## src/rtl/qosc_pkg.sv

```systemverilog
`default_nettype none
// ============================================================================
// qosc_pkg : register map, command bits, reset defaults and sequencer states
// Revision  : 1.0
// ============================================================================
package qosc_pkg;

  localparam logic [2:0] ADDR_RE  = 3'd0;
  localparam logic [2:0] ADDR_IM  = 3'd1;
  localparam logic [2:0] ADDR_PWR = 3'd2;
  localparam logic [2:0] ADDR_ARE = 3'd3;
  localparam logic [2:0] ADDR_AIM = 3'd4;
  localparam logic [2:0] ADDR_BLO = 3'd5;
  localparam logic [2:0] ADDR_BHI = 3'd6;
  localparam logic [2:0] ADDR_CMD = 3'd7;

  localparam int CMD_START_BIT = 0;
  localparam int CMD_STOP_BIT  = 1;

  localparam logic [7:0] RST_RE  = 8'h7D;
  localparam logic [7:0] RST_IM  = 8'h1B;
  localparam logic [7:0] RST_PWR = 8'h40;
  localparam logic [7:0] RST_ARE = 8'h20;
  localparam logic [7:0] RST_AIM = 8'h00;

  typedef enum logic [1:0] {
    IDLE = 2'd0,
    LOAD = 2'd1,
    RUN  = 2'd2
  } state_t;

endpackage
`default_nettype wire

```

## src/rtl/qosc_seq_ctrl_if.sv

```systemverilog
`default_nettype none
// ============================================================================
// qosc_seq_ctrl_if : host write channel (valid/ready, address, data)
// Revision         : 1.0
// ============================================================================
interface qosc_seq_ctrl_if;
  logic       wr_valid;
  logic       wr_ready;
  logic [2:0] wr_addr;
  logic [7:0] wr_data;

  modport master (output wr_valid, output wr_addr, output wr_data, input wr_ready);
  modport slave  (input wr_valid, input wr_addr, input wr_data, output wr_ready);
endinterface
`default_nettype wire

```

## src/rtl/qosc_regfile.sv

```systemverilog
`default_nettype none
// ============================================================================
// qosc_regfile : shadow/active register bank with write handshake and START copy
// Revision     : 1.0
// ============================================================================
module qosc_regfile
  import qosc_pkg::*;
#(
  parameter int CNT_W = 16
) (
  input  wire logic             clk,
  input  wire logic             rst_n,
  qosc_seq_ctrl_if.slave        host,
  input  wire logic             i_ready,
  output logic                  o_start,
  output logic                  o_stop,
  output logic [7:0]            o_re,
  output logic [7:0]            o_im,
  output logic [7:0]            o_pwr,
  output logic [7:0]            o_are,
  output logic [7:0]            o_aim,
  output logic [CNT_W-1:0]      o_burst
);

  logic             w_acc;
  logic             w_cmd;
  logic [7:0]       r_sh_re, r_sh_im, r_sh_pwr, r_sh_are, r_sh_aim;
  logic [15:0]      r_sh_burst;
  logic [7:0]       r_act_re, r_act_im, r_act_pwr, r_act_are, r_act_aim;
  logic [CNT_W-1:0] r_act_burst;

  assign host.wr_ready = i_ready;
  assign w_acc   = host.wr_valid & i_ready;
  assign w_cmd   = w_acc & (host.wr_addr == ADDR_CMD);
  // STOP dominates a simultaneous START
  assign o_stop  = w_cmd & host.wr_data[CMD_STOP_BIT];
  assign o_start = w_cmd & host.wr_data[CMD_START_BIT] & ~host.wr_data[CMD_STOP_BIT];

  always_ff @(posedge clk or negedge rst_n) begin
    if (!rst_n) begin
      r_sh_re     <= RST_RE;
      r_sh_im     <= RST_IM;
      r_sh_pwr    <= RST_PWR;
      r_sh_are    <= RST_ARE;
      r_sh_aim    <= RST_AIM;
      r_sh_burst  <= '0;
      r_act_re    <= RST_RE;
      r_act_im    <= RST_IM;
      r_act_pwr   <= RST_PWR;
      r_act_are   <= RST_ARE;
      r_act_aim   <= RST_AIM;
      r_act_burst <= '0;
    end else begin
      if (w_acc) begin
        case (host.wr_addr)
          ADDR_RE:  r_sh_re           <= host.wr_data;
          ADDR_IM:  r_sh_im           <= host.wr_data;
          ADDR_PWR: r_sh_pwr          <= host.wr_data;
          ADDR_ARE: r_sh_are          <= host.wr_data;
          ADDR_AIM: r_sh_aim          <= host.wr_data;
          ADDR_BLO: r_sh_burst[7:0]   <= host.wr_data;
          ADDR_BHI: r_sh_burst[15:8]  <= host.wr_data;
          default:  ;
        endcase
      end
      if (o_start) begin
        r_act_re    <= r_sh_re;
        r_act_im    <= r_sh_im;
        r_act_pwr   <= r_sh_pwr;
        r_act_are   <= r_sh_are;
        r_act_aim   <= r_sh_aim;
        r_act_burst <= r_sh_burst[CNT_W-1:0];
      end
    end
  end

  assign o_re    = r_act_re;
  assign o_im    = r_act_im;
  assign o_pwr   = r_act_pwr;
  assign o_are   = r_act_are;
  assign o_aim   = r_act_aim;
  assign o_burst = r_act_burst;

endmodule
`default_nettype wire

```

## src/rtl/qosc_seq_ctrl.sv

```systemverilog
`default_nettype none
// ============================================================================
// qosc_seq_ctrl : IDLE -> LOAD -> RUN sequencer driving the oscillator load
// Revision      : 1.0
// ============================================================================
module qosc_seq_ctrl
  import qosc_pkg::*;
#(
  parameter int LOAD_EDGES = 2,
  parameter int CNT_W      = 16
) (
  input  wire logic         clk,
  input  wire logic         rst_n,
  input  wire logic         takt,
  qosc_seq_ctrl_if.slave    host,
  output logic              osc_load,
  output logic [7:0]        re_coeff,
  output logic [7:0]        im_coeff,
  output logic [7:0]        power,
  output logic [7:0]        accu_re_init,
  output logic [7:0]        accu_im_init,
  output logic              busy,
  output logic              done,
  output logic [CNT_W-1:0]  edge_cnt
);

  localparam int LW = $clog2(LOAD_EDGES + 1);

  state_t           r_state;
  logic             r_takt_q;
  logic             r_osc_load;
  logic             r_busy;
  logic             r_done;
  logic             r_wr_ready;
  logic [CNT_W-1:0] r_edge_cnt;
  logic [LW-1:0]    r_load_cnt;

  logic             w_takt_rise;
  logic             w_start;
  logic             w_stop;
  logic [CNT_W-1:0] w_burst;
  logic [CNT_W-1:0] w_cnt_nxt;

  qosc_regfile #(.CNT_W(CNT_W)) u_regfile (
    .clk     (clk),
    .rst_n   (rst_n),
    .host    (host),
    .i_ready (r_wr_ready),
    .o_start (w_start),
    .o_stop  (w_stop),
    .o_re    (re_coeff),
    .o_im    (im_coeff),
    .o_pwr   (power),
    .o_are   (accu_re_init),
    .o_aim   (accu_im_init),
    .o_burst (w_burst)
  );

  assign w_takt_rise = takt & ~r_takt_q;
  assign w_cnt_nxt   = r_edge_cnt + CNT_W'(1);

  always_ff @(posedge clk or negedge rst_n) begin
    if (!rst_n) begin
      r_state    <= IDLE;
      r_takt_q   <= 1'b0;
      r_osc_load <= 1'b1;
      r_busy     <= 1'b0;
      r_done     <= 1'b0;
      r_wr_ready <= 1'b1;
      r_edge_cnt <= '0;
      r_load_cnt <= '0;
    end else begin
      r_takt_q <= takt;
      r_done   <= 1'b0;
      case (r_state)
        IDLE: begin
          if (w_start) begin
            r_state    <= LOAD;
            r_edge_cnt <= '0;
            r_load_cnt <= '0;
            r_osc_load <= 1'b1;
            r_busy     <= 1'b1;
            r_wr_ready <= 1'b0;
          end
        end
        LOAD: begin
          if (w_takt_rise) begin
            if (r_load_cnt == LW'(LOAD_EDGES - 1)) begin
              r_state    <= RUN;
              r_osc_load <= 1'b0;
              r_wr_ready <= 1'b1;
            end else begin
              r_load_cnt <= r_load_cnt + LW'(1);
            end
          end
        end
        RUN: begin
          // a command on the same cycle as a takt rise swallows that rise
          if (w_stop) begin
            r_state    <= IDLE;
            r_osc_load <= 1'b1;
            r_busy     <= 1'b0;
          end else if (w_start) begin
            r_state    <= LOAD;
            r_edge_cnt <= '0;
            r_load_cnt <= '0;
            r_osc_load <= 1'b1;
            r_wr_ready <= 1'b0;
          end else if (w_takt_rise) begin
            r_edge_cnt <= w_cnt_nxt;
            if ((w_burst != '0) && (w_cnt_nxt == w_burst)) begin
              r_state    <= IDLE;
              r_osc_load <= 1'b1;
              r_busy     <= 1'b0;
              r_done     <= 1'b1;
            end
          end
        end
        default: begin
          r_state    <= IDLE;
          r_osc_load <= 1'b1;
          r_busy     <= 1'b0;
          r_wr_ready <= 1'b1;
        end
      endcase
    end
  end

  assign osc_load = r_osc_load;
  assign busy     = r_busy;
  assign done     = r_done;
  assign edge_cnt = r_edge_cnt;

endmodule
`default_nettype wire

```

## src/flat_wrapper.sv

```systemverilog
// flat-port wrapper written by rule: the top's interface ports become plain ports
module qosc_seq_ctrl_flat import qosc_pkg::*;
#(
  parameter int LOAD_EDGES = 2,
  parameter int CNT_W      = 16
)
  (clk, rst_n, takt, osc_load, re_coeff, im_coeff, power, accu_re_init, accu_im_init, busy, done, edge_cnt, host_wr_valid, host_wr_addr, host_wr_data, host_wr_ready);
  qosc_seq_ctrl_if host_i ();
  input  wire logic clk;
  input  wire logic rst_n;
  input  wire logic takt;
  output logic osc_load;
  output logic [7:0] re_coeff;
  output logic [7:0] im_coeff;
  output logic [7:0] power;
  output logic [7:0] accu_re_init;
  output logic [7:0] accu_im_init;
  output logic busy;
  output logic done;
  output logic [CNT_W-1:0] edge_cnt;
  input wire logic [$bits(host_i.wr_valid)-1:0] host_wr_valid;
  input wire logic [$bits(host_i.wr_addr)-1:0] host_wr_addr;
  input wire logic [$bits(host_i.wr_data)-1:0] host_wr_data;
  output wire logic [$bits(host_i.wr_ready)-1:0] host_wr_ready;
  assign host_i.wr_valid = host_wr_valid;
  assign host_i.wr_addr = host_wr_addr;
  assign host_i.wr_data = host_wr_data;
  assign host_wr_ready = host_i.wr_ready;
  qosc_seq_ctrl #(.LOAD_EDGES(LOAD_EDGES), .CNT_W(CNT_W)) u_core (.clk(clk), .rst_n(rst_n), .takt(takt), .host(host_i), .osc_load(osc_load), .re_coeff(re_coeff), .im_coeff(im_coeff), .power(power), .accu_re_init(accu_re_init), .accu_im_init(accu_im_init), .busy(busy), .done(done), .edge_cnt(edge_cnt));
endmodule
```

## config.mk

```make
export PLATFORM = ihp-sg13g2
export DESIGN_NAME = qosc_seq_ctrl_flat
export DESIGN_NICKNAME = d
export VERILOG_FILES = /design/src/rtl/qosc_pkg.sv /design/src/rtl/qosc_seq_ctrl_if.sv /design/src/rtl/qosc_regfile.sv /design/src/rtl/qosc_seq_ctrl.sv /design/src/flat_wrapper.sv
export SDC_FILE = /design/constraint.sdc
export NUM_CORES = 1
export LEC_CHECK = 0
export BUFFER_PORTS_ARGS = -buffer_cell sg13g2_buf_4
export CAP_MARGIN = 0
export CORE_UTILIZATION = 45
export CTS_CLUSTER_DIAMETER = 30
export CTS_CLUSTER_SIZE = 8
export DETAILED_ROUTE_END_ITERATION = 12
export HOLD_SLACK_MARGIN = 0.06
export PLACE_DENSITY_LB_ADDON = 0.25
export SLEW_MARGIN = 15
export SYNTH_ARGS = -nofsm -noshare
export SYNTH_HDL_FRONTEND = slang
export SYNTH_SLANG_ARGS = --single-unit
```

## constraint.sdc

```tcl
create_clock -name clk -period 2.2 [get_ports clk]
set_clock_uncertainty 0.15 [all_clocks]
set_input_delay 0 -clock clk [delete_from_list [all_inputs] [get_ports clk]]
set_output_delay 0 -clock clk [all_outputs]
set_load 0.01 [all_outputs]
```

Word level (Yosys, flattened, before mapping)
Cells that the tools add are included.

operators by class
  add/subtract/negate cells = 2
  equal/unequal tests = 22
  multiplexer cells = 41
  bitwise gates (word level) = 9
  reduce and logical (&&, ||, !) cells = 18

operators with widths
  operator                                       count
  2-to-1 mux 16 bit                              4
  one-hot mux 16 bit (2 select lines)            1
  2-to-1 mux 2 bit                               11
  2-to-1 mux 1 bit                               20
  adder 16 x 1 -> 16 bit, second input constant  1
  == test 16 bit                                 1
  nonzero test 16 bit                            1
  AND reduction 2 bit                            7
  == test 3 bit, second input constant           4
  one-hot mux 2 bit (3 select lines)             2
  AND reduction 5 bit                            2
  != test 3 x 2 -> 1 bit, second input constant  3
  one-hot mux 1 bit (3 select lines)             3
  != test 4 x 3 -> 1 bit, second input constant  2
  AND reduction 4 bit                            2
  AND 1 bit                                      6
  == test 3 x 2 -> 1 bit, second input constant  2
  != test 2 bit, second input constant           3
  == test 2 x 1 -> 1 bit, second input constant  2
  != test 2 x 1 -> 1 bit, second input constant  2
  == test 3 x 1 -> 1 bit, second input constant  1
  logical NOT 3 bit                              1
  != test 3 bit, second input constant           1
  inverter 1 bit                                 3
  7 further kinds                                7

word-level totals
  flip-flop bits (word level) = 137
  input bits = 15

Logic depth before layout (Yosys ltp)
Gate-level depths: netlist of the first run.

  word-level depth = 8
  mapped depth = 10
  gate-level depth less buffers = 6

Cells and area by module
From an unflattened synthesis of the first run, not the netlist that was laid out.

second synthesis, totals
  cells, all modules = 505
  area, all modules = 11,386.8 sq um

by module, submodules not included
  module         times used  cells an instance  area each (sq um)  seq. area each (sq um)
  qosc_regfile   1           267                7,918.0            5,486.7
  qosc_seq_ctrl  1           238                3,468.8            1,224.7

Worst setup path after synthesis of the first run
No wires, ideal clock.

  path type = reg-to-reg
  from = reg u_core.r_edge_cnt[3], in the netlist u_core.edge_cnt[3]
  to = reg u_core.r_busy, in the netlist u_core.busy
  arrival = 1,323 ps
  required time = 1,917 ps
  setup slack = 594 ps
  stages on the path, launching flop included = 9
  buffers on the path = 2
  period minus slack after synthesis = 1,606 ps
  cells stage by stage = dfrbpq_1 -> buf_16 -> nand4_1 -> buf_4 -> nor4_2 -> nand4_1 -> a221oi_1 -> and4_1 -> a22oi_1

between the ends
  longest elaborated chain between the ends = 5

RTL lines
  item                                     line                  source
  start, declared                          qosc_seq_ctrl.sv:35   logic [CNT_W-1:0] r_edge_cnt;
  start signal, assigned                   qosc_seq_ctrl.sv:110  r_edge_cnt <= w_cnt_nxt;
  adder 16 x 1 -> 16 bit                   qosc_seq_ctrl.sv:60   assign w_cnt_nxt = r_edge_cnt + CNT_W'(1);
  == test 16 bit                           qosc_seq_ctrl.sv:111  if ((w_burst != '0) && (w_cnt_nxt == w_burst)) begin
  logical AND 1 bit                        qosc_seq_ctrl.sv:111
  != test 3 x 2 -> 1 bit (no source line)  n/a
  AND reduction 5 bit (no source line)     n/a
  end signal, assigned                     qosc_seq_ctrl.sv:102  r_busy <= 1'b0;
  end signal, assigned                     qosc_seq_ctrl.sv:114  r_busy <= 1'b0;
  end signal, assigned                     qosc_seq_ctrl.sv:122  r_busy <= 1'b0;
  end, declared                            qosc_seq_ctrl.sv:32   logic r_busy;

No other way between the ends.
A chain may end at the register's enable or synchronous reset.

Worst setup path after layout of the first run
Same ends and word-level chain as after synthesis.

==> impl_results.md, run 1 <==
* Outcome: finished with violations
* Failing checks: fanout limit
* GPL Wtd Cong at about 0.50
* First-pass GRT wire length at 34540 um
* Clock buffer depth at 3
* Initial antenna violation count at 0
* Syn avg cell area at 20.61 um^2
* Slew Viols, Final at 0
* Worst r2r path cells at 6
* Final worst slack at ~0.22 ns
* Post-synthesis sequential area ratio at between 50 and 60%
* Final Cell Area at between 10000 and 15000 um^2
* Placed cell area at 12540 um^2
* Post_cts resized at 0
* Buffers on Ports at 74
* Fmax at between 0.5 and 0.6 GHz
* Max-fanout violation count at 1
* ANT nets after route at 0
* Filler cell count at 1246
* Placement Setup Slack at 0.2512 ns
* Area of the die at 38130 um^2
* Warnings from Yosys at 1
* Area grow syn2layout at 26.06%
* Sw Ratio at 19.30%
* # rows at 42
* Diode count at 0
* Net Count, Synth at 576
* Netlist cell types at 35
* Worst-Skew Late Latency at 0.37 ns
* Mapped cell area at between 10000 and 15000 um^2
* Crit Path Max Fanout at 8
* Nets@finish at 742
* Hold_sp: host_wr_data[3]
* Crit share post-route at 89.79%
* Worst IR Drop VDD at around 0.0073 V
* Leak at about 810 nW
* Vias in the first global route at 4941
* Max_cap viols at 0
* Setup violators final at 0
* Pin count of the biggest net entering global routing at 17
* Max-slew headroom at 85.36%
* WL Metal4 at approximately 480 um
* Grt ovf at 0
* Die Height at 195.3 um
* Total CTS buffers at slightly below 50
* Core area at 25380 um^2
* Num tapcells at 0
* Post-route insts no fill at 734
* Worst-path clk slew at 0.03 ns
* Synth Instances at about 560
* CTS tree: built
* Ports at 75
* Min-Delay Path Depth at 3
* Share of layout cells above drive strength 1 at 17.85%
* FF-to-FF setup slack at 0.22 ns
* Total track usage at a little under 8%
* Clock Sinks at 137
* WP data arrival at about 2.1 ns
* Hpwl dp at 15660 um
* Minimum clock period at about 2.0 ns
* Clk pwr share at 33.0%
* Drt first pass iters at 4
* Via density at 6.289
* Internal power at 7.499 mW
* Combinational power share at 14.9%
* Final Routed Wirelength at 21910 um
* TNS Setup at 0 ns
* Hold Vio Cnt, Final at 0
* Starting Density at 45.55%
* Width of the die at ~200 um
* Placed insts at 647
* Root buf cell: buf_8
* Worst Tran Pin Value at around 0.37 ns
* Reg-to-Reg Start: u_core.edge_cnt[3]
* Setup crit start kind: register
* Htree depth at 5
* Hold Path Class: primary input to register
* Commonest cells after routing, fill and taps aside: dfrbpq_1 (137), mux2_1 (91), buf_4 (74)
* Wl on Metal2 at 11500 um
* Drt initial violations at 220
* RSZ-0062 raised after global routing: false
* Flops & latches, synth at 137
* Power Density at 637.8 nW/um^2
* Sequential Power Share at 52.0%
* DR vias at 4616
* CP required at around 2.3 ns
* Most common cell after layout, fill and taps aside: dfrbpq_1
* Residual DRC at 0
* Min-Delay Endpoint: u_core.u_regfile.r_sh_im[3]
* WL per Instance at 29.86 um
* Net Sw Power at about 1.8 mW
* CP endpoint kind: register
* Routed length on Metal3 at just under 10000 um
* Reg2reg end: u_core.busy
* Tot Pwr at 9.294 mW
* Critical path class: register to register
## cell type report
| type | instances | area [um^2] | share of cell area [%] |
|---|---|---|---|
| Clock inverter | 9 | 48.99 | 0.3362 |
| Multi-Input combinational cell | 350 | 4188 | 28.74 |
| Sequential cell | 137 | 6711 | 46.06 |
| Inverter | 31 | 168.7 | 1.158 |
| Clock buffer | 49 | 1504 | 10.32 |
| Timing Repair Buffer | 158 | 1950 | 13.39 |
## cell usage after synthesis, drive strengths merged
cell type | count | area [um^2]
nor4 | 12 | 152.4
xor2 | 8 | 116.1
nand3 | 9 | 81.65
dfrbpq | 137 | 6711
and4 | 3 | 45.36
a21o | 5 | 63.50
buf | 43 | 491.7
inv | 31 | 168.7
or4 | 3 | 45.36
and2 | 8 | 72.58
xnor2 | 10 | 145.2
nor2 | 16 | 116.1
nand3b | 2 | 25.40
nor2b | 10 | 90.72
a221oi | 5 | 72.58
a21oi | 9 | 81.65
and3 | 6 | 76.20
mux4 | 1 | 38.10
nand2 | 60 | 435.5
a22oi | 6 | 65.09
nand4 | 11 | 119.8
nand2b | 5 | 45.36
o21ai | 53 | 480.8
or2 | 5 | 47.17
mux2 | 92 | 1671
nor3 | 11 | 99.79
## per-stage QoR
step           util [%]  hold WS [ns]
4_1_cts           57.42       0.06595
5_1_grt           57.42       0.07132
2_1_floorplan         -       -0.1178
6_report          57.42       0.07749
3_3_place_gp      49.44      -0.05070
3_5_place_dp      49.44      -0.04947
## power groups by stage
stage	registers, mW	logic (mW)	clock network (mW)
final	4.84	1.39	3.07
after global routing	4.91	1.51	3.22
after CTS	4.85	1.40	3.09
after detailed placement	4.86	1.32	0
after global placement	4.85	1.30	0
after floorplan	4.76	0.792	0
## sequential cells by signal, summed over array words and instances (netlist names)
signal,flops
u_core.u_regfile.o_are,8
u_core.r_wr_ready,1
u_core.u_regfile.o_pwr,8
u_core.busy,1
u_core.u_regfile.o_burst,16
u_core.u_regfile.r_sh_im,8
u_core.u_regfile.r_sh_burst,16
u_core.u_regfile.r_sh_aim,8
u_core.osc_load,1
u_core.edge_cnt,16
u_core.r_load_cnt,2
u_core.u_regfile.r_sh_pwr,8
u_core.u_regfile.r_sh_are,8
u_core.u_regfile.r_sh_re,8
u_core.u_regfile.o_im,8
u_core.r_state,2
u_core.u_regfile.o_aim,8
u_core.r_takt_q,1
u_core.u_regfile.o_re,8
u_core.done,1
## critical path, cell delays in order (launching register included)
cell	delay, ns
dfrbpq_1	0.29
nand4_1	0.37
nor4_2	0.21
nand4_1	0.19
a221oi_1	0.33
and4_1	0.24
a22oi_1	0.06
## per-layer routing
metal   share of wire, %  up-vias  global-route usage [%]
Metal1                 -     2391                       -
Metal2                52     2138                   19.69
Metal3                45       87                   12.55
Metal4               2.2        0                       0
Metal5                 0        -                       0
## cell families after synthesis
kind of cell	count (synthesis)	share of synthesized area [%]
AOI/OAI and AO/OA	78	6.606
xor gates and xnor gates	18	2.260
buffers and inverters	74	5.714
DFF	137	58.06
muxes	93	14.79
and+or+nand+nor	161	12.57
## worst max path at each step
stage	cells after the start	start	to
after floorplan	8	u_core.edge_cnt[3]	u_core.busy
after global placement	7	u_core.edge_cnt[3]	u_core.osc_load
after detailed placement	6	u_core.edge_cnt[3]	u_core.busy
after CTS	6	u_core.edge_cnt[3]	u_core.busy
after global routing	5	u_core.edge_cnt[3]	u_core.r_state[1]
final	6	u_core.edge_cnt[3]	u_core.busy
## timing repair
item	4_1_cts	5_1_grt
hold endpoints to repair	134	0
setup buffers	0	0
hold buffers	29	0
Power figures use the tool's default switching activity.
==> inputs of run 2 (changes only) <==
--- a/config.mk
+++ b/config.mk
@@ -12,6 +12,7 @@
 export CTS_CLUSTER_SIZE = 8
 export DETAILED_ROUTE_END_ITERATION = 12
 export HOLD_SLACK_MARGIN = 0.06
+export MAX_ROUTING_LAYER = Metal4
 export PLACE_DENSITY_LB_ADDON = 0.25
 export SLEW_MARGIN = 15
 export SYNTH_ARGS = -nofsm -noshare
==> constraint.sdc (replaced) <==
create_clock -name clk -period 2.4 [get_ports clk]
set_clock_uncertainty 0.15 [all_clocks]
set_input_delay 0 -clock clk [delete_from_list [all_inputs] [get_ports clk]]
set_output_delay 0 -clock clk [all_outputs]
set_load 0.01 [all_outputs]
==> run 2 against run 1 <==
  * Worst hold slack got worse by 0.0035 ns
  * Power fell by 8.4%
  * Critical endpoint unchanged
  * Combinational power fell by 9%
  * The flow still finishes with violations (fanout limit)
  * Critical path type unchanged
  * Critical path depth did not move
  * Wire length fell by 0.58%
  * Via count rose by 1.3%
  * Non-clock buffer count fell by 6
  * Global-route usage rose by 3.0 points
  * Count of clock-buffer cells in the layout did not move
  * Fmax fell by 1.2%
  * Largest power group unchanged
  * Setup slack improved by 0.18 ns
==> impl_results.md, run 2 (same netlist as run 1, synthesis figures left out) <==
* Combinational power share at 15.0% (about the same)
* Clock Sinks at 137 (unchanged)
* Die Height at 195.3 um (unchanged)
* Starting Density at 45.55% (unchanged)
* Leak at 801.1 nW (-0.65%)
* Worst IR Drop VDD at 0.007624 V (+4.6%)
* First-pass GRT wire length at 34600 um (+0.19%)
* Share of layout cells above drive strength 1 at 18.13% (+0.28 points)
* Clock buffer depth at 3 (unchanged)
* Area grow syn2layout at 25.62%
* Root buf cell: buf_8
* FF-to-FF setup slack at 0.40 ns (+0.18 ns)
* Reg2reg end: u_core.busy
* Setup violators final at 0 (unchanged)
* Area of the die at 38130 um^2 (unchanged)
* CP endpoint kind: register
* Minimum clock period at 1.999 ns (+0.02365 ns)
* Min-Delay Endpoint: u_core.u_regfile.r_sh_re[3]
* Buffers on Ports at 74 (unchanged)
* ANT nets after route at 0 (unchanged)
* Via density at 6.420 (+2.1%)
* Hold Vio Cnt, Final at 0 (unchanged)
* Max_cap viols at 0 (unchanged)
* Nets@finish at 736 (-0.81%)
* Num tapcells at 0 (unchanged)
* Failing checks: fanout limit
* Clk pwr share at 33.1% (about the same)
* Max-fanout violation count at 1 (unchanged)
* Slew Viols, Final at 0 (unchanged)
* Drt initial violations at 206 (-6.4%)
* Worst-Skew Late Latency at 0.37 ns (about the same)
* Internal power at 6.869 mW (-8.4%)
* Commonest cells after routing, fill and taps aside: dfrbpq_1 (137), mux2_1 (91), buf_4 (74)
* Worst r2r path cells at 6 (unchanged)
* Core area at 25380 um^2 (unchanged)
* Placed cell area at 12510 um^2 (-0.28%)
* # rows at 42 (unchanged)
* Diode count at 0 (unchanged)
* TNS Setup at 0 ns (unchanged)
* Max-slew headroom at 70.65% (-15 points)
* Net Sw Power at 1.641 mW (-8.5%)
* Initial antenna violation count at 0 (unchanged)
* Drt first pass iters at 4 (unchanged)
* Tot Pwr at 8.510 mW (-8.4%)
* Hold Path Class: primary input to register
* Ports at 75 (unchanged)
* RSZ-0062 raised after global routing: false
* CP required at 2.48 ns (+0.20 ns)
* Hold_sp: host_wr_data[3]
* Critical path class: register to register
* Power Density at 586.1 nW/um^2 (-8.1%)
* Setup crit start kind: register
* Worst Tran Pin Value at 0.7360 ns (+0.3689 ns)
* Final worst slack at 0.4009 ns (+0.1763 ns)
* Worst-path clk slew at 0.03 ns (about the same)
* Reg-to-Reg Start: u_core.edge_cnt[3]
* Final Cell Area at 14520 um^2 (-0.35%)
* Routed length on Metal3 at 10110 um (+1.8%)
* Fmax at 0.5002 GHz (-1.2%)
* Residual DRC at 0 (unchanged)
* Outcome: finished with violations
* WL per Instance at 29.93 um (+0.24%)
* Post-CTS Setup Repair Bufs at 0 (unchanged)
* CTS tree: built
* Total track usage at 10.88% (+3.0 points)
* Vias in the first global route at 5031 (+1.8%)
* Pin count of the biggest net entering global routing at 17 (unchanged)
* Most common cell after layout, fill and taps aside: dfrbpq_1
* Placement Setup Slack at 0.4755 ns (+0.2243 ns)
* Final Routed Wirelength at 21790 um (-0.58%)
* Crit share post-route at 83.30% (-6.5 points)
* Grt ovf at 0 (unchanged)
* Wl on Metal2 at 10930 um (-5.0%)
* Hpwl dp at 15700 um (+0.22%)
* Sw Ratio at 19.28% (-0.022 points)
* Htree depth at 5 (unchanged)
* Crit Path Max Fanout at 8 (unchanged)
* DR vias at 4674 (+1.3%)
* Total CTS buffers at 49 (unchanged)
* Sequential Power Share at 52.0% (about the same)
* Width of the die at 195.3 um (unchanged)
* Fin util at 57.22% (-0.20 points)
* WL Metal4 at 746 um (+56%)
* GPL Wtd Cong at 0.6107 (+23%)
* Min-Delay Path Depth at 3 (unchanged)
* Post_cts resized at 0 (unchanged)
* WP data arrival at 2.08 ns (+0.03 ns)
[run 2: cell count changes in the layout (fill, tap and decap cells not counted)]
cell and change:
buf_1 -6, dlygate4sd3_1 -1, buf_2 +1
[run 2: worst max-delay path by stage]
stage	startpoint	to	slack, ns
global route	u_core.edge_cnt[3]	u_core.busy	0.28
detailed placement	u_core.edge_cnt[3]	u_core.busy	0.48
global placement	u_core.edge_cnt[3]	u_core.osc_load	0.53
finish	u_core.edge_cnt[3]	u_core.busy	0.40
CTS	u_core.edge_cnt[3]	u_core.busy	0.45
floorplan	u_core.edge_cnt[3]	u_core.busy	0.79
[run 2: layer usage]
metal / vias to the layer above / global-route usage [%] / part of all wire, %
Metal2: 2196 / 19.05 / 50
Metal3: 94 / 12.90 / 46
Metal1: 2384 / - / -
Metal5: - / - / 0
Metal4: 0 / 0.09271 / 3.4
[run 2: critical path, cell delays in order, from the launching register on]
cell and delay (ns):
dfrbpq_1 0.28, nand4_1 0.31, nor4_2 0.31, nand4_1 0.24, a221oi_1 0.30, and4_1 0.22, a22oi_1 0.05
[run 2: power groups by stage]
| stage | registers, mW | logic [mW] | clock network [mW] |
|---|---|---|---|
| after floorplan | 4.36 | 0.726 | 0 |
| after global placement | 4.44 | 1.19 | 0 |
| after detailed placement | 4.45 | 1.22 | 0 |
| after CTS | 4.44 | 1.28 | 2.84 |
| after global routing | 4.50 | 1.39 | 2.95 |
| final | 4.42 | 1.27 | 2.81 |
[run 2: metrics by stage]
step | std cells | hold WS (ns)
3_5_place_dp | 642 | -0.04937
6_report | 728 | 0.07400
5_1_grt | 728 | 0.07249
4_1_cts | 727 | 0.06559
2_1_floorplan | 561 | -0.1178
3_3_place_gp | 642 | -0.05095
[run 2: cell type report]
cell class,instances,area [um^2]
flip-flops and latches,137,6711
clock inverters,9,48.99
clock buffers,49,1504
fillers,1279,10860
repair buffers,152,1900
inverters,31,168.7
multi-input cells,350,4188
[run 2: what timing repair did]
item | in CTS | in global routing
hold buffers | 27 | 1
endpoints found under the hold margin | 123 | 1
endpoints found under the setup margin | 0 | 0
==> inputs of run 3 (changes only) <==
--- a/config.mk
+++ b/config.mk
@@ -5,6 +5,7 @@
 export SDC_FILE = /design/constraint.sdc
 export NUM_CORES = 1
 export LEC_CHECK = 0
+export ABC_AREA = 1
 export BUFFER_PORTS_ARGS = -buffer_cell sg13g2_buf_4
 export CAP_MARGIN = 0
 export CORE_UTILIZATION = 45
==> constraint.sdc (replaced) <==
create_clock -name clk -period 1.9 [get_ports clk]
set_clock_uncertainty 0.15 [all_clocks]
set_input_delay 0 -clock clk [delete_from_list [all_inputs] [get_ports clk]]
set_output_delay 0 -clock clk [all_outputs]
set_load 0.01 [all_outputs]
==> run 3 against run 2 <==
  * Highest routed layer unchanged
  * Area after synthesis down 7.5%
  * Clock power rose by 27%
  * Count of clock-buffer cells in the layout is 1 higher
  * The flow finishes with violations (fanout limit, setup timing)
==> impl_results.md, run 3 <==
* Num tapcells at 0 (unchanged)
* Most common cell after layout, fill and taps aside: dfrbpq_1
* Failing checks: fanout limit, setup timing
* CTS tree: built
* Crit Path Max Fanout at 3 (-5)
* Worst r2r path cells at 16 (+10)
* Slew Viols, Final at 0 (unchanged)
* Filler cell count at 1130 (-12%)
* # rows at 40 (-4.8%)
* WP data arrival at 2.15 ns (+0.07 ns)
* Commonest cells after routing, fill and taps aside: dfrbpq_1 (135), nand2_1 (122), o21ai_1 (96)
* Power Density at 758.9 nW/um^2 (+29%)
* ANT nets after route at 0 (unchanged)
* Buffers on Ports at 74 (unchanged)
* Worst-Skew Late Latency at 0.37 ns (about the same)
* Initial antenna violation count at 0 (unchanged)
* Worst Tran Pin Value at 0.3247 ns (-0.4113 ns)
* Total CTS buffers at 49 (unchanged)
* Worst IR Drop VDD at 0.01196 V (+57%)
* Crit-path max cell delay at 0.18 ns (-0.13 ns)
* RSZ-0062 raised after global routing: true
* Clk pwr share at 32.1% (-1.0 points)
* Critical path class: register to register
* Syn avg cell area at 17.56 um^2 (-15%)
* Residual DRC at 0 (unchanged)
* Max_cap viols at 0 (unchanged)
* Width of the die at 189.1 um (-3.1%)
* Area leader, netlist: dfrbpq_1
* Net Count, Synth at 624 (+8.3%)
* Share of layout cells above drive strength 1 at 19.26% (+1.1 points)
* Leak at 662.8 nW (-17%)
* Most used standard cell by instance count after synthesis: dfrbpq_1
* Nets@finish at 869 (+18%)
* Netlist cell types at 23 (-34%)
* Hpwl dp at 14330 um (-8.7%)
* Min-Delay Path Depth at 4 (+1)
* Worst-path clk slew at 0.02 ns (about the same)
* Hold Path Class: primary input to register
* Htree depth at 5 (unchanged)
* Most used cell, CP: nand2_2
* Crit-path cells: nand2_2 -> nor3_2 -> nand4_1 -> nor3_2 -> nand4_1 -> buf_2 -> buf_1 -> xnor2_1 -> buf_1 -> a21oi_2 -> nand2_2 -> nor2_2 -> nand3_1 -> nand2_2 -> nand3_1 -> nand2_1
* CP endpoint kind: register
* Tot Pwr at 11.10 mW (+30%)
* Combinational power share at 17.7% (+2.7 points)
* Final Cell Area at 14620 um^2 (+0.70%)
* Setup crit start kind: register
* DR vias at 4804 (+2.8%)
* Ports at 75 (unchanged)
* Synth Instances at 609 (+8.6%)
* Crit share post-route at 108.1% (+25 points)
* Grt ovf at 0 (unchanged)
* Register Area at 6715 um^2 (about the same)
* Post-synthesis sequential area ratio at 62.77% (+4.7 points)
* Synth Flop Type: dfrbpq_1
* Fmax at 0.4870 GHz (-2.7%)
* Internal power at 8.732 mW (+27%)
* Dominant cells by area after synthesis: dfrbpq_1 (63%), nand2_1 (8.9%), o21ai_1 (8.1%)
* Root buf cell: buf_8
* Net Sw Power at 2.364 mW (+44%)
* FF-to-FF setup slack at -0.15 ns (-0.55 ns)
* Clock Sinks at 137 (unchanged)
* Diode count at 0 (unchanged)
* Pin count of the biggest net entering global routing at 17 (unchanged)
* Total track usage at 11.14% (+0.26 points)
* Top cells by count, synth: dfrbpq_1 (137), nand2_1 (131), o21ai_1 (96)
* Critical path's slowest cell: dfrbpq_1
* Die Height at 189.1 um (-3.1%)
* Min-Delay Endpoint: u_core.u_regfile.r_sh_burst[9]
* Starting Density at 46.04% (+0.49 points)
* Drt initial violations at 226 (+9.7%)
* Reg-to-Reg Start: u_core.edge_cnt[1]
* CP required at 1.99 ns (-0.49 ns)
* Area grow syn2layout at 36.76%
* Outcome: finished with violations
* Vias in the first global route at 5034 (+0.060%)
* Final worst slack at -0.1536 ns (-0.5545 ns)
* Multi-input gate area at 3442 um^2 (-18%)
* Reg2reg end: u_core.osc_load
* Clock buffer depth at 3 (unchanged)
* WL per Instance at 24.10 um (-19%)
* Setup violators final at 5 (+5)
* Core area at 23220 um^2 (-8.5%)
* Minimum clock period at 2.054 ns (+0.05447 ns)
* Via density at 5.573 (-13%)
* Area of the die at 35780 um^2 (-6.2%)
* Placed cell area at 12090 um^2 (-3.4%)
* Mapped cell area at 10690 um^2 (-7.5%)
* Sw Ratio at 21.30% (+2.0 points)
* Max-fanout violation count at 1 (unchanged)
* Flops & latches, synth at 137 (unchanged)
* CP startpoint: u_core.edge_cnt[1]
* GPL Wtd Cong at 0.6117 (+0.16%)
* Final Routed Wirelength at 20780 um (-4.6%)
* Warnings from Yosys at 1 (unchanged)
* First-pass GRT wire length at 33390 um (-3.5%)
* Top cell type's share of synthesized area at 62.77% (+4.7 points)
* Hold_sp: host_wr_data[1]
* Max-slew headroom at 87.05% (+16 points)
* Hold Vio Cnt, Final at 0 (unchanged)
* Drt first pass iters at 4 (unchanged)
* Sequential Power Share at 50.3% (-1.7 points)
## run 3: per-stage QoR
stage	setup WS, ns	hold WS [ns]	util [%]	instances	setup TNS, ns
after floorplan	-0.07063	-0.1178	-	609	-0.1330
after global placement	0.003071	-0.05346	52.05	729	0
after detailed placement	-0.09573	-0.05282	52.05	729	-0.2998
after CTS	-0.05308	0.06700	62.54	856	-0.1345
after global routing	-0.3227	0.08896	62.96	862	-1.432
final	-0.1536	0.09287	62.96	862	-0.6077
## run 3: timing repair
item                                    CTS  global route
setup buffers                            32            11
endpoints found under the hold margin   122             0
gates resized for setup                  13            18
gates cloned                              0             0
pin swaps                                12            13
endpoints found under the setup margin    4            18
hold buffers                             37             0
## run 3: worst max-delay path by stage
stage	end	cells after the start	slack (ns)
after CTS	u_core.osc_load	15	-0.05
after detailed placement	u_core.osc_load	15	-0.1
after global placement	u_core.osc_load	15	0.003
after global routing	u_core.osc_load	16	-0.32
final	u_core.osc_load	16	-0.15
after floorplan	u_core.osc_load	16	-0.07
## run 3: worst max-delay path: cells and delay by family (launching register included)
family	cells	cell delay (ns)
AND/OR/NAND/NOR	11	1.07
flip-flops	1	0.18
AO/OA/AOI/OAI	1	0.07
XOR/XNOR	1	0.14
buffers and inverters	3	0.32
## run 3: cell families (layout without fill, tap and decap cells)
| logic type | after synthesis | count (layout) | synth area share [%] |
|---|---|---|---|
| and+or+nand+nor | 215 | 215 | 15.71 |
| xor gates and xnor gates | 14 | 14 | 1.901 |
| AOI/OAI and AO/OA | 123 | 123 | 10.47 |
| buffers and inverters | 100 | 353 | 5.753 |
| muxes | 20 | 20 | 3.394 |
| DFF | 137 | 137 | 62.77 |
## run 3: power groups by stage
stage / Clock [mW] / Sequential [mW] / Combinational, mW
2_1_floorplan: 0 / 5.56 / 0.888
6_report: 3.56 / 5.58 / 1.96
3_3_place_gp: 0 / 5.59 / 1.70
4_1_cts: 3.58 / 5.58 / 1.92
3_5_place_dp: 0 / 5.60 / 1.75
5_1_grt: 3.74 / 5.66 / 2.19
## run 3: layer usage
layer	routed length, um	GRT usage [%]	up-vias
Metal4	671	0.1749	0
Metal2	11490	20.86	2124
Metal5	0	-	-
Metal1	-	-	2583
Metal3	8614	12.10	97
## run 3: final cells by class
type	count	area share [%]
clock inverters	9	0.3350
clock buffers	50	10.34
inverters	74	2.767
multi-input cells	372	23.54
flip-flops and latches	137	45.92
repair buffers	220	17.10
